This design was run with a modified .lib file in place of the original IHP SG13G2 PDK's. Gate delays, capacitances and power were changed (see the excerpt below), so these are not the results of the original IHP SG13G2. The PDK's .lef, .gds and wire RC files are unchanged.

--- src/rtl/cory_burst_pass.sv ---
// ---------------------------------------------------------------------------
// cory_burst_pass
//
// Upstream gating stage. Each accepted go command admits exactly i_len beats
// from the upstream valid/ready port, forwards them through a one-entry
// registered output slot tagged with last on the final beat, then blocks
// upstream until that final beat has been taken downstream.
//
// Ports:
//   clk       clock, all logic on the rising edge
//   reset     synchronous active-high reset
//   i_go      start command, only honoured while idle
//   i_len     burst length in beats, sampled together with i_go
//   o_busy    high whenever a burst is in progress
//   o_done    one-cycle pulse after the final beat leaves (or after a
//             zero-length go)
//   o_cnt     beats accepted so far in the current/last burst
//   i_a_v     upstream valid
//   i_a_d     upstream data
//   o_a_r     upstream ready
//   o_z_v     downstream valid (registered)
//   o_z_d     downstream data (registered)
//   o_z_last  final beat marker, qualified by o_z_v
//   i_z_r     downstream ready
// ---------------------------------------------------------------------------
module cory_burst_pass #(
  parameter int N = 8,
  parameter int W = 8
) (
  input  logic         clk,
  input  logic         reset,
  input  logic         i_go,
  input  logic [W-1:0] i_len,
  output logic         o_busy,
  output logic         o_done,
  output logic [W-1:0] o_cnt,
  input  logic         i_a_v,
  input  logic [N-1:0] i_a_d,
  output logic         o_a_r,
  output logic         o_z_v,
  output logic [N-1:0] o_z_d,
  output logic         o_z_last,
  input  logic         i_z_r
);

  typedef enum logic [1:0] {
    IDLE  = 2'd0,
    PASS  = 2'd1,
    DRAIN = 2'd2
  } state_t;

  state_t       state_q, state_d;
  logic [W-1:0] rem_q,   rem_d;
  logic [W-1:0] cnt_q,   cnt_d;
  logic         zv_q,    zv_d;
  logic [N-1:0] zd_q,    zd_d;
  logic         zl_q,    zl_d;
  logic         done_q,  done_d;

  logic         a_r;
  logic         accept;
  logic         emit;

  always_comb begin
    state_d = state_q;
    rem_d   = rem_q;
    cnt_d   = cnt_q;
    zv_d    = zv_q;
    zd_d    = zd_q;
    zl_d    = zl_q;
    done_d  = 1'b0;
    a_r     = 1'b0;
    emit    = zv_q & i_z_r;

    case (state_q)
      IDLE: begin
        if (i_go) begin
          if (i_len != '0) begin
            rem_d   = i_len;
            cnt_d   = '0;
            state_d = PASS;
          end else begin
            // Zero-length burst completes immediately without going busy.
            done_d = 1'b1;
          end
        end
      end
      PASS: begin
        // The output slot can be refilled in the same cycle it is emptied.
        a_r = (rem_q != '0) & (~zv_q | i_z_r);
      end
      DRAIN: begin
        // Only the final beat can be held here.
        if (emit) begin
          state_d = IDLE;
          done_d  = 1'b1;
        end
      end
      default: begin
        state_d = IDLE;
      end
    endcase

    accept = i_a_v & a_r;

    if (emit) begin
      zv_d = 1'b0;
      zl_d = 1'b0;
    end

    // Accept takes priority over the emit clear above: a fresh beat lands
    // in the slot that is being vacated.
    if (accept) begin
      zd_d  = i_a_d;
      zv_d  = 1'b1;
      zl_d  = (rem_q == W'(1));
      rem_d = rem_q - W'(1);
      cnt_d = cnt_q + W'(1);
      if (rem_q == W'(1)) begin
        state_d = DRAIN;
      end
    end
  end

  always_ff @(posedge clk) begin
    if (reset) begin
      state_q <= IDLE;
      rem_q   <= '0;
      cnt_q   <= '0;
      zv_q    <= 1'b0;
      zd_q    <= '0;
      zl_q    <= 1'b0;
      done_q  <= 1'b0;
    end else begin
      state_q <= state_d;
      rem_q   <= rem_d;
      cnt_q   <= cnt_d;
      zv_q    <= zv_d;
      zd_q    <= zd_d;
      zl_q    <= zl_d;
      done_q  <= done_d;
    end
  end

  assign o_busy   = (state_q != IDLE);
  assign o_done   = done_q;
  assign o_cnt    = cnt_q;
  assign o_a_r    = a_r;
  assign o_z_v    = zv_q;
  assign o_z_d    = zd_q;
  assign o_z_last = zl_q;

endmodule

--- config.mk ---
export PLATFORM = ihp-sg13g2
export DESIGN_NAME = cory_burst_pass
export DESIGN_NICKNAME = d
export VERILOG_FILES = /design/src/rtl/cory_burst_pass.sv
export SDC_FILE = /design/constraint.sdc
export NUM_CORES = 1
export LEC_CHECK = 0
export BUFFER_PORTS_ARGS = -buffer_cell sg13g2_buf_4
export CELL_PAD_IN_SITES_DETAIL_PLACEMENT = 0
export CELL_PAD_IN_SITES_GLOBAL_PLACEMENT = 2
export CORE_AREA = 20 20 108 111
export CTS_CLUSTER_SIZE = 8
export DETAILED_ROUTE_END_ITERATION = 16
export DIE_AREA = 0 0 128 131
export GPL_ROUTABILITY_DRIVEN = 1
export LIB_FILES = /design/modified/sg13g2_stdcell_typ_1p20V_25C.lib
export MAX_ROUTING_LAYER = Metal4
export PLACE_DENSITY_LB_ADDON = 0.15
export SKIP_CTS_REPAIR_TIMING = 1
export SYNTH_ARGS = -nofsm -noshare
export SYNTH_HDL_FRONTEND = slang
export SYNTH_SLANG_ARGS = --single-unit
--- constraint.sdc ---
create_clock -name clk -period 2.1 [get_ports clk]
set_input_delay 0.315 -clock clk [delete_from_list [all_inputs] [get_ports clk]]
set_output_delay 0.315 -clock clk [all_outputs]
set_load 0.03 [all_outputs]
--- ihp-sg13g2_excerpts/config.mk ---
# Excerpt of ihp-sg13g2/config.mk
# The design's config.mk overrides what is set with ?=.
export DONT_USE_CELLS += \
sg13g2_lgcp_1 \
sg13g2_sighold \
sg13g2_slgcp_1 \
sg13g2_dfrbp_2
export IO_PLACER_V ?= Metal2
export IO_PLACER_H ?= Metal3
export CORE_MARGIN ?= 17.5
export PLACE_DENSITY ?= 0.65
export MIN_ROUTING_LAYER    ?= Metal2
export MAX_ROUTING_LAYER    ?= Metal5
--- ihp-sg13g2_excerpts/tech.lef ---
# Excerpt of ihp-sg13g2/lef/sg13g2_tech.lef
LAYER Metal2
  TYPE ROUTING ;
  DIRECTION VERTICAL ;
  PITCH 0.48 ;
  WIDTH 0.20 ;
END Metal2
LAYER Metal3
  TYPE ROUTING ;
  DIRECTION HORIZONTAL ;
  PITCH 0.42 ;
  WIDTH 0.20 ;
END Metal3
LAYER Metal4
  TYPE ROUTING ;
  DIRECTION VERTICAL ;
  PITCH 0.48 ;
  WIDTH 0.20 ;
END Metal4
LAYER Metal5
  TYPE ROUTING ;
  DIRECTION HORIZONTAL ;
  PITCH 0.42 ;
  WIDTH 0.20 ;
END Metal5
# Excerpt of ihp-sg13g2/lef/sg13g2_stdcell.lef
SITE CoreSite
  CLASS CORE ;
  SIZE 0.48 BY 3.78 ;
END CoreSite
--- ihp-sg13g2_excerpts/setRC.tcl ---
# Excerpt of ihp-sg13g2/setRC.tcl
# Resistance in kohm and capacitance in pF, per um of wire. Final timing uses extracted values instead.
set_layer_rc -layer Metal2 -resistance 2.53519E-03 -capacitance 1.69121E-04
set_layer_rc -layer Metal3 -resistance 1.54329E-03 -capacitance 1.82832E-04
set_layer_rc -layer Metal4 -resistance 6.31424E-04 -capacitance 1.66454E-04
set_layer_rc -layer Metal5 -resistance 6.84051E-04 -capacitance 8.57431E-05
set_wire_rc -signal -resistance 2.07259E-03 -capacitance 1.73072E-04
set_wire_rc -clock -resistance 2.48603E-03 -capacitance 1.44812E-04
--- ihp-sg13g2_excerpts/modified/cells.lib ---
/* Modified .lib (not the original IHP SG13G2 values) */
/* An excerpt, not the whole library; the values are the modified ones that the flow read. It holds,
   for a selection of cell families, the type with the most total area after synthesis. Some cells
   of the worst setup path after layout are included. Some of that path's arcs have their delay
   table, with only the index points near the path's slews and loads. The other tables are samples,
   cut to their first index points. Everything else is left out. */
/* /design/modified/sg13g2_stdcell_typ_1p20V_25C.lib (modified) */
library (sg13g2_stdcell_typ_1p20V_25C) {
  delay_model : table_lookup;
  capacitive_load_unit (1,pf);
  leakage_power_unit : "1pW";
  time_unit : "1ns";
  voltage_unit : "1V";
  input_threshold_pct_fall : 50;
  input_threshold_pct_rise : 50;
  nom_voltage : 1.2;
  output_threshold_pct_fall : 50;
  output_threshold_pct_rise : 50;
  slew_lower_threshold_pct_fall : 20;
  slew_lower_threshold_pct_rise : 20;
  slew_upper_threshold_pct_fall : 80;
  slew_upper_threshold_pct_rise : 80;
  power_lut_template (POWER_7x7ds1) {
    variable_1 : input_transition_time;
    variable_2 : total_output_net_capacitance;
  }
  lu_table_template (TIMING_DELAY_7x7ds1) {
    variable_1 : input_net_transition;
    variable_2 : total_output_net_capacitance;
  }
  power_lut_template (passive_POWER_7x1ds1) {
    variable_1 : input_transition_time;
  }
  cell (sg13g2_a21oi_1) {
    area : 9.072;
    cell_leakage_power : 60.6728;
    pin (Y) {
      direction : "output";
      function : "!((A1*A2)+B1)";
      timing () {
        related_pin : "A1";
        timing_sense : negative_unate;
        timing_type : combinational;
        cell_rise (TIMING_DELAY_7x7ds1) {
          index_1 ("0.0186, 0.0966");
          index_2 ("0.001, 0.0234");
          values ( \
            "0.0389355, 0.148323", \
            "0.0602977, 0.175264" \
          );
        }
      }
      internal_power () {
        related_pin : "B1";
        rise_power (POWER_7x7ds1) {
          index_1 ("0.0186, 0.0966");
          index_2 ("0.001, 0.0234, 0.039");
          values ( \
            "0.00205045, 0.00245955, 0.00242181", \
            "0.0019961, 0.00223201, 0.00227592" \
          );
        }
      }
    }
    pin (A1) {
      direction : "input";
      capacitance : 0.00334545;
      rise_capacitance : 0.00331437;
      fall_capacitance : 0.00337653;
    }
    pin (A2) {
      direction : "input";
      capacitance : 0.00338493;
      rise_capacitance : 0.00343636;
      fall_capacitance : 0.00333351;
    }
    pin (B1) {
      direction : "input";
      capacitance : 0.0031949;
      rise_capacitance : 0.00327317;
      fall_capacitance : 0.00311665;
    }
  }
  cell (sg13g2_and3_1) {
    area : 12.7008;
    cell_leakage_power : 76.2642;
    pin (X) {
      direction : "output";
      function : "(A*B*C)";
      timing () {
        related_pin : "A";
        timing_sense : positive_unate;
        timing_type : combinational;
        cell_rise (TIMING_DELAY_7x7ds1) {
          index_1 ("0.0186, 0.0966, 0.174");
          index_2 ("0.001, 0.0234, 0.039");
          values ( \
            "0.0755163, 0.139027, 0.175956", \
            "0.102228, 0.166167, 0.203338", \
            "0.121673, 0.186902, 0.224091" \
          );
        }
      }
    }
    pin (A) {
      direction : "input";
      capacitance : 0.00296679;
      rise_capacitance : 0.00295846;
      fall_capacitance : 0.00297511;
    }
    pin (B) {
      direction : "input";
      capacitance : 0.00294186;
      rise_capacitance : 0.00299114;
      fall_capacitance : 0.00289258;
    }
    pin (C) {
      direction : "input";
      capacitance : 0.0029513;
      rise_capacitance : 0.00301463;
      fall_capacitance : 0.00288797;
    }
  }
  cell (sg13g2_buf_1) {
    area : 7.2576;
    pin (X) {
      direction : "output";
      function : "A";
      timing () {
        related_pin : "A";
        timing_sense : positive_unate;
        timing_type : combinational;
        cell_rise (TIMING_DELAY_7x7ds1) {
          index_1 ("0.0966, 0.174, 0.3294");
          index_2 ("0.0234, 0.039, 0.0648, 0.108");
          values ( \
            "0.125352, 0.162015, 0.22234, 0.32342", \
            "0.143454, 0.180048, 0.240474, 0.34142", \
            "0.170271, 0.206796, 0.266949, 0.367776" \
          );
        }
      }
    }
    pin (A) {
      direction : "input";
      capacitance : 0.00269343;
      rise_capacitance : 0.00272835;
      fall_capacitance : 0.00265852;
    }
  }
  cell (sg13g2_buf_8) {
    area : 23.5872;
    cell_leakage_power : 568.006;
    pin (X) {
      direction : "output";
      function : "A";
    }
    pin (A) {
      direction : "input";
      capacitance : 0.0101933;
      rise_capacitance : 0.0103635;
      fall_capacitance : 0.010023;
    }
  }
  cell (sg13g2_dfrbpq_1) {
    area : 48.9888;
    cell_leakage_power : 290.994;
    pin (Q) {
      direction : "output";
      function : "IQ";
      timing () {
        related_pin : "CLK";
        timing_sense : non_unate;
        timing_type : rising_edge;
        cell_rise (TIMING_DELAY_7x7ds1) {
          index_1 ("0.0186, 0.0966, 0.174");
          index_2 ("0.001, 0.0234, 0.039");
          values ( \
            "0.101603, 0.144011, 0.172167", \
            "0.126024, 0.168806, 0.197037", \
            "0.142709, 0.185413, 0.213636" \
          );
        }
      }
    }
    pin (CLK) {
      direction : "input";
      capacitance : 0.00321283;
      rise_capacitance : 0.00344445;
      fall_capacitance : 0.00294261;
      internal_power () {
        rise_power (passive_POWER_7x1ds1) {
          index_1 ("0.0186, 0.0966");
          values ( \
            "0.0107154, 0.0103407" \
          );
        }
      }
    }
    pin (D) {
      direction : "input";
      capacitance : 0.00164676;
      rise_capacitance : 0.00163505;
      fall_capacitance : 0.00165848;
    }
    pin (RESET_B) {
      direction : "input";
      capacitance : 0.00590053;
      rise_capacitance : 0.00591204;
      fall_capacitance : 0.00589092;
    }
    ff (IQ,IQN) {
      clear : "RESET_B'";
      clocked_on : "CLK";
      next_state : "D";
    }
  }
  cell (sg13g2_inv_1) {
    area : 5.4432;
    cell_leakage_power : 49.7725;
    pin (Y) {
      direction : "output";
      function : "!(A)";
      timing () {
        related_pin : "A";
        timing_sense : negative_unate;
        timing_type : combinational;
        cell_rise (TIMING_DELAY_7x7ds1) {
          index_1 ("0.0186, 0.0966, 0.174");
          index_2 ("0.001, 0.0234");
          values ( \
            "0.0119275, 0.0492402", \
            "0.0231034, 0.0738798", \
            "0.0286864, 0.0933974" \
          );
        }
      }
    }
    pin (A) {
      direction : "input";
      capacitance : 0.00329757;
      rise_capacitance : 0.00335708;
      fall_capacitance : 0.00323807;
    }
  }
  cell (sg13g2_mux2_1) {
    area : 18.144;
    cell_leakage_power : 128.096;
    pin (X) {
      direction : "output";
      function : "(!S*A0)+(S*A1)";
      timing () {
        related_pin : "A0";
        timing_sense : positive_unate;
        timing_type : combinational;
        cell_rise (TIMING_DELAY_7x7ds1) {
          index_1 ("0.0186, 0.0966, 0.174");
          index_2 ("0.001, 0.0234");
          values ( \
            "0.0676534, 0.128128", \
            "0.0980647, 0.158824", \
            "0.118759, 0.180283" \
          );
        }
      }
    }
    pin (A0) {
      direction : "input";
      capacitance : 0.00255811;
      rise_capacitance : 0.00259717;
      fall_capacitance : 0.00251903;
    }
    pin (A1) {
      direction : "input";
      capacitance : 0.00265384;
      rise_capacitance : 0.00269275;
      fall_capacitance : 0.00261493;
    }
    pin (S) {
      direction : "input";
      capacitance : 0.00464629;
      rise_capacitance : 0.00468886;
      fall_capacitance : 0.00460371;
    }
  }
  cell (sg13g2_nand2_1) {
    area : 7.2576;
    cell_leakage_power : 51.1847;
    pin (Y) {
      direction : "output";
      function : "!(A*B)";
      timing () {
        related_pin : "B";
        timing_sense : negative_unate;
        timing_type : combinational;
        cell_fall (TIMING_DELAY_7x7ds1) {
          index_1 ("0.0966, 0.174");
          index_2 ("0.001, 0.0234");
          values ( \
            "0.0388014, 0.107289", \
            "0.0480813, 0.127633" \
          );
        }
      }
      internal_power () {
        related_pin : "B";
        rise_power (POWER_7x7ds1) {
          index_1 ("0.0186, 0.0966");
          index_2 ("0.001, 0.0234");
          values ( \
            "0.00130434, 0.001403", \
            "0.00120234, 0.00131197" \
          );
        }
      }
    }
    pin (A) {
      direction : "input";
      capacitance : 0.00357855;
      rise_capacitance : 0.00363027;
      fall_capacitance : 0.00352683;
    }
    pin (B) {
      direction : "input";
      capacitance : 0.00369287;
      rise_capacitance : 0.00383908;
      fall_capacitance : 0.00354665;
    }
  }
  cell (sg13g2_nor2b_2) {
    area : 12.7008;
    pin (Y) {
      direction : "output";
      function : "!(A+!B_N)";
      timing () {
        related_pin : "B_N";
        timing_sense : positive_unate;
        timing_type : combinational;
        cell_rise (TIMING_DELAY_7x7ds1) {
          index_1 ("0.0186, 0.0966");
          index_2 ("0.001, 0.0468");
          values ( \
            "0.0691304, 0.188304", \
            "0.102594, 0.221872" \
          );
        }
      }
    }
    pin (A) {
      direction : "input";
      capacitance : 0.00657911;
      rise_capacitance : 0.00676046;
      fall_capacitance : 0.00639778;
    }
    pin (B_N) {
      direction : "input";
      capacitance : 0.00310935;
      rise_capacitance : 0.00316102;
      fall_capacitance : 0.00305767;
    }
  }
  cell (sg13g2_nor3_1) {
    area : 9.072;
    cell_leakage_power : 76.0673;
    pin (Y) {
      direction : "output";
      function : "!(A+B+C)";
    }
    pin (A) {
      direction : "input";
      capacitance : 0.00349274;
      rise_capacitance : 0.00344535;
      fall_capacitance : 0.00354011;
    }
    pin (B) {
      direction : "input";
      capacitance : 0.00350582;
      rise_capacitance : 0.00349467;
      fall_capacitance : 0.00351698;
    }
    pin (C) {
      direction : "input";
      capacitance : 0.00336256;
      rise_capacitance : 0.00345237;
      fall_capacitance : 0.00327275;
    }
  }
  cell (sg13g2_o21ai_1) {
    area : 9.072;
    cell_leakage_power : 87.3816;
    pin (Y) {
      direction : "output";
      function : "!((A1+A2)*B1)";
      timing () {
        related_pin : "A1";
        timing_sense : negative_unate;
        timing_type : combinational;
        cell_rise (TIMING_DELAY_7x7ds1) {
          index_1 ("0.0186, 0.0966, 0.174");
          index_2 ("0.001, 0.0234");
          values ( \
            "0.043447, 0.145358", \
            "0.0619764, 0.166421", \
            "0.0740246, 0.184447" \
          );
        }
      }
    }
    pin (A1) {
      direction : "input";
      capacitance : 0.00370871;
      rise_capacitance : 0.0038106;
      fall_capacitance : 0.00360681;
    }
    pin (A2) {
      direction : "input";
      capacitance : 0.00367466;
      rise_capacitance : 0.00388029;
      fall_capacitance : 0.00346903;
    }
    pin (B1) {
      direction : "input";
      capacitance : 0.00353059;
      rise_capacitance : 0.00362958;
      fall_capacitance : 0.0034316;
    }
  }
  cell (sg13g2_or4_1) {
    area : 14.5152;
    cell_leakage_power : 86.8763;
    pin (X) {
      direction : "output";
      function : "(A+B+C+D)";
      timing () {
        related_pin : "A";
        timing_sense : positive_unate;
        timing_type : combinational;
        cell_rise (TIMING_DELAY_7x7ds1) {
          index_1 ("0.0186, 0.0966");
          index_2 ("0.001, 0.0234");
          values ( \
            "0.0371525, 0.0754551", \
            "0.0608465, 0.0990649" \
          );
        }
      }
    }
    pin (A) {
      direction : "input";
      capacitance : 0.002769;
      rise_capacitance : 0.00278309;
      fall_capacitance : 0.00275491;
    }
    pin (B) {
      direction : "input";
      capacitance : 0.00267195;
      rise_capacitance : 0.00270951;
      fall_capacitance : 0.0026344;
    }
    pin (C) {
      direction : "input";
      capacitance : 0.0026369;
      rise_capacitance : 0.00269145;
      fall_capacitance : 0.00258236;
    }
    pin (D) {
      direction : "input";
      capacitance : 0.00254905;
      rise_capacitance : 0.00266063;
      fall_capacitance : 0.00243747;
    }
  }
  cell (sg13g2_tiehi) {
    area : 7.2576;
    cell_leakage_power : 29.033;
    pin (L_HI) {
      direction : "output";
      function : "1";
    }
  }
  cell (sg13g2_xnor2_1) {
    area : 14.5152;
    cell_leakage_power : 155.814;
    pin (Y) {
      direction : "output";
      function : "!(A^B)";
      timing () {
        related_pin : "A";
        timing_sense : non_unate;
        timing_type : combinational;
        cell_rise (TIMING_DELAY_7x7ds1) {
          index_1 ("0.0186, 0.0966, 0.174");
          index_2 ("0.001, 0.0234, 0.039");
          values ( \
            "0.0304618, 0.104392, 0.154754", \
            "0.0458852, 0.122406, 0.172972", \
            "0.0554664, 0.137966, 0.188968" \
          );
        }
      }
    }
    pin (A) {
      direction : "input";
      capacitance : 0.00505961;
      rise_capacitance : 0.00508948;
      fall_capacitance : 0.00502974;
    }
    pin (B) {
      direction : "input";
      capacitance : 0.00457948;
      rise_capacitance : 0.00459865;
      fall_capacitance : 0.00456031;
    }
  }
}
Results with the modified .lib:
* The excerpt's cells in the synthesized netlist
Cells by type:
- dfrbpq_1 | count 29, area 1420.7 µm²
- a21oi_1 | count 29, area 263.1 µm²
- nand2_1 | count 23, area 166.9 µm²
- nor3_1 | count 9, area 81.6 µm²
- o21ai_1 | count 9, area 81.6 µm²
- or4_1 | count 3, area 43.5 µm²
- and3_1 | count 3, area 38.1 µm²
- mux2_1 | count 2, area 36.3 µm²
- xnor2_1 | count 2, area 29.0 µm²
- buf_8 | count 1, area 23.6 µm²
- inv_1 | count 4, area 21.8 µm²
- buf_1 | count 2, area 14.5 µm²
- nor2b_2 | count 1, area 12.7 µm²
- tiehi | count 1, area 7.3 µm²
- other types (17) | count 52, area 542.4 µm²
- total | count 170, area 2783.1 µm²

* Worst setup path after layout, arc by arc
Extracted parasitics: loads include the wires, and delays are computed at the effective capacitance, not at the whole load.
Start of the path: kind reg2reg, launch clock arrival 0.1812 ns
Arc by arc:
- dfrbpq_1 | timing arc CLK to Q, edges rise to rise, wire delay to the input 0.0000 ns, input transition 0.0303 ns, fanout 4, load 0.0171 pF, arc delay 0.1357 ns
- nor2b_2 | timing arc B_N to Y, edges rise to rise, wire delay to the input 0.0002 ns, input transition 0.0503 ns, fanout 5, load 0.0252 pF, arc delay 0.1455 ns
- nand3_1 | timing arc C to Y, edges rise to fall, wire delay to the input 0.0005 ns, input transition 0.1060 ns, fanout 8, load 0.0374 pF, arc delay 0.2018 ns
- buf_1 | timing arc A to X, edges fall to fall, wire delay to the input 0.0008 ns, input transition 0.2090 ns, fanout 5, load 0.0276 pF, arc delay 0.1508 ns
- nor2_2 | timing arc B to Y, edges fall to rise, wire delay to the input 0.0004 ns, input transition 0.0781 ns, fanout 7, load 0.0346 pF, arc delay 0.1392 ns
- buf_1 | timing arc A to X, edges rise to rise, wire delay to the input 0.0004 ns, input transition 0.1393 ns, fanout 8, load 0.0421 pF, arc delay 0.1790 ns
- nand2_1 | timing arc B to Y, edges rise to fall, wire delay to the input 0.0002 ns, input transition 0.1485 ns, fanout 1, load 0.0072 pF, arc delay 0.0660 ns
- a21oi_1 | timing arc A1 to Y, edges fall to rise, wire delay to the input 0.0001 ns, input transition 0.0421 ns, fanout 1, load 0.0045 pF, arc delay 0.0627 ns
At the end point: arrival time 1.2643 ns, data required time 2.2013 ns, slack 0.9371 ns

Results with the modified .lib:
==> impl_metrics.ini <==
[die]
num_rows = 23
num_tap_cells = 0
coreArea_um2 = 7637
io_pins = 42
die_y_um = 131
die_w_um = 128
start_util = 0.3645
die_area_um2 = 16770

[worst_setup_path]
required_ps = 2200
reg2reg_slack_ps = 940
criticalPathCategory = reg -> reg
crit_top_cell = buf_1
worstPathArrival_ps = 1260
crit_path_cell_trace = nor2b_2, nand3_1, buf_1, nor2_2, buf_1, nand2_1, a21oi_1
cp-end-kind = register
crit_path_max_incr_delay_ps = 200
cp-start-kind = register
critPathMaxFanout = 8
crit_slowest_cell = nand3_1

[sta]
min_period_ps = 1163
layout_setup_ws_ps = 937.1
finalSetupViolCount = 0
maxSlewViolCount = 0
setup_tns_ps = 0
clock_skew_ps = 3.949
period_share = 0.5538
clock.fmax_mhz = 859.9
finalHoldViolations = 0
relSlewSlack = 0.8925
rsz0062_at_grt = no
drv_fanout = 0
worst_pin_slew_ps = 269.6

[outcome]
status = complete, no violations

[routing]
num_vias = 1407
wl_per_cell_um = 23.65
ant_nets = 0
metal3WireLength_mm = 2.561
first_pass_iters = 4
drt_wl_total_mm = 6.008
routed_via_density = 5.539
wl_metal2_mm = 3.304
drc = 0
drtIter0Drc = 83
wl_metal4_um = 142

[global_route]
gr-total-overflow = 0
antenna_found_initial = 0
grt_pass1_wl_mm = 9.338
grt_usage = 0.07044
first_global_vias = 1454
grt_max_degree = 9

[finish]
fin_nets = 274
area_growth_syn_to_layout_pct = 33.77
n_fill_cell = 457
drive_above_1_share = 0.2323
n_antenna_cell = 0

[yosys]
synthesis.area_um2 = 2783
synth_top_cell_area_share = 0.5105
syn-instance-count = 170
synth_area_leader_cell = dfrbpq_1
ys_warn_count = 1
synth.distinct_cells = 31
synthTopCellsByArea = dfrbpq_1 51%, a21oi_1 9.5%, nand2_1 6.0%
postSynthAreaPerCell_um2 = 16.37
seq_area_frac_synth = 0.5105
ys_ff_latch = 29

[clock_network]
h-tree-depth = 3
path_clk_slew_ps = 30
tritoncts = built
clock-sinks = 29
ctsRootBufferMaster = buf_4
numCtsBuffers = 9
clkLatencyLatePin_ps = 180
ctsLongestPathBuffers = 2

[placement]
dpl.hpwl_mm = 4.851
port_buffers = 41
gp_congestion = 0.5967
pre_cts_ws_ps = 787.5

[pwr]
cellPowerDensity_nw_per_um2 = 322.5
power_w = 0.001201
power_leakage_nw = 140.4
vdd_drop_max_mv = 2.604

[flow_run]
maxCapViolCount = 0

[min_path]
hp-class = reg -> reg
final timing paths:
| check | start | endpoint | depth (start not counted) |
|---|---|---|---|
| max | state_q[0] | o_z_d[6] | 7 |
| min | state_q[0] | o_done | 1 |
| max reg2reg | state_q[0] | o_z_d[6] | 7 |
| min reg2reg | state_q[0] | o_done | 1 |
layout make-up:
cell class,instances,area [µm²],area share
inverters,4,21.77,0.005848
clock inverters,3,16.33,0.004386
flip-flops and latches,29,1421,0.3816
repair buffers,50,660.4,0.1774
multi-input cells,130,1263,0.3392
clock buffers,9,130.6,0.03509
tie cells,29,210.5,0.05653
state kept, by name, indices dropped and copies added, names as in the netlist:
register and cells:
o_cnt 8, rem_q 8, state_q 2, o_z_last 1, o_z_d 8, o_z_v 1
o_done 1
routing by layer:
layer,GRT usage,part of all wire,vias up
Metal3,0.07844,0.43,31
Metal2,0.1308,0.55,606
Metal4,0,0.024,0
Metal1,-,-,770
Metal5,-,0,-
power breakdown:
part           switching, W  internal [W]  total (W)
registers         0.0000194      0.000756   0.000775
logic             0.0000996     0.0000550   0.000155
clock network      0.000152      0.000119   0.000271
total              0.000271      0.000930    0.00120
worst max-delay path, delay by kind of cell, from the launching register on:
| family | cells | cell delay [ps] |
|---|---|---|
| AND/OR/NAND/NOR | 4 | 560 |
| AO/OA/AOI/OAI | 1 | 60 |
| buffers and inverters | 2 | 330 |
| flip-flops | 1 | 140 |
cells in the mapped netlist:
master    count
buf_4         1
xnor2_1       2
nand3_1       9
a21oi_1      29
nand2_1      23
buf_1         2
dfrbpq_1     29
buf_8         1
nor2_2        3
nor2b_2       1
and4_1        1
a22oi_1       4
nand2_2       2
nand3b_1      4
nand2b_1      3
nor4_1        5
a221oi_1      1
o21ai_1       9
and2_1        4
buf_2         2
nor2_1        8
inv_1         4
nor3_1        9
or4_1         3
nand4_1       1
and3_1        3
tiehi         1
or2_2         1
or2_1         1
mux2_1        2
nor4_2        2
kinds of logic after synthesis:
family	synth area share
simple gates	0.2855
xor+xnor	0.01043
mux	0.01304
flops	0.5105
buf+inv	0.03325
compound gates	0.1447
other cells	0.002608
stage by stage:
stage	area [µm²]	hold WS, ps	util	std cells
floorplan	2987	173.1	-	198
global placement	3576	187.4	0.4683	242
detailed placement	3576	194.3	0.4683	242
CTS	3723	199.3	0.4875	254
global route	3723	215.6	0.4875	254
finish	3723	194.5	0.4875	254
cells in the final DEF, fill, tap and decap left out, drive strengths merged:
cell type,instances
nand4,1
and4,1
or2,2
nand2,25
xnor2,2
a221oi,1
nand2b,3
a22oi,4
and2,4
inv,7
o21ai,9
buf,59
nand3,9
dfrbpq,29
or4,3
and3,3
nor3,9
nand3b,4
mux2,2
tiehi,29
nor4,7
nor2b,1
a21oi,29
nor2,11
Power figures use the tool's default switching activity.
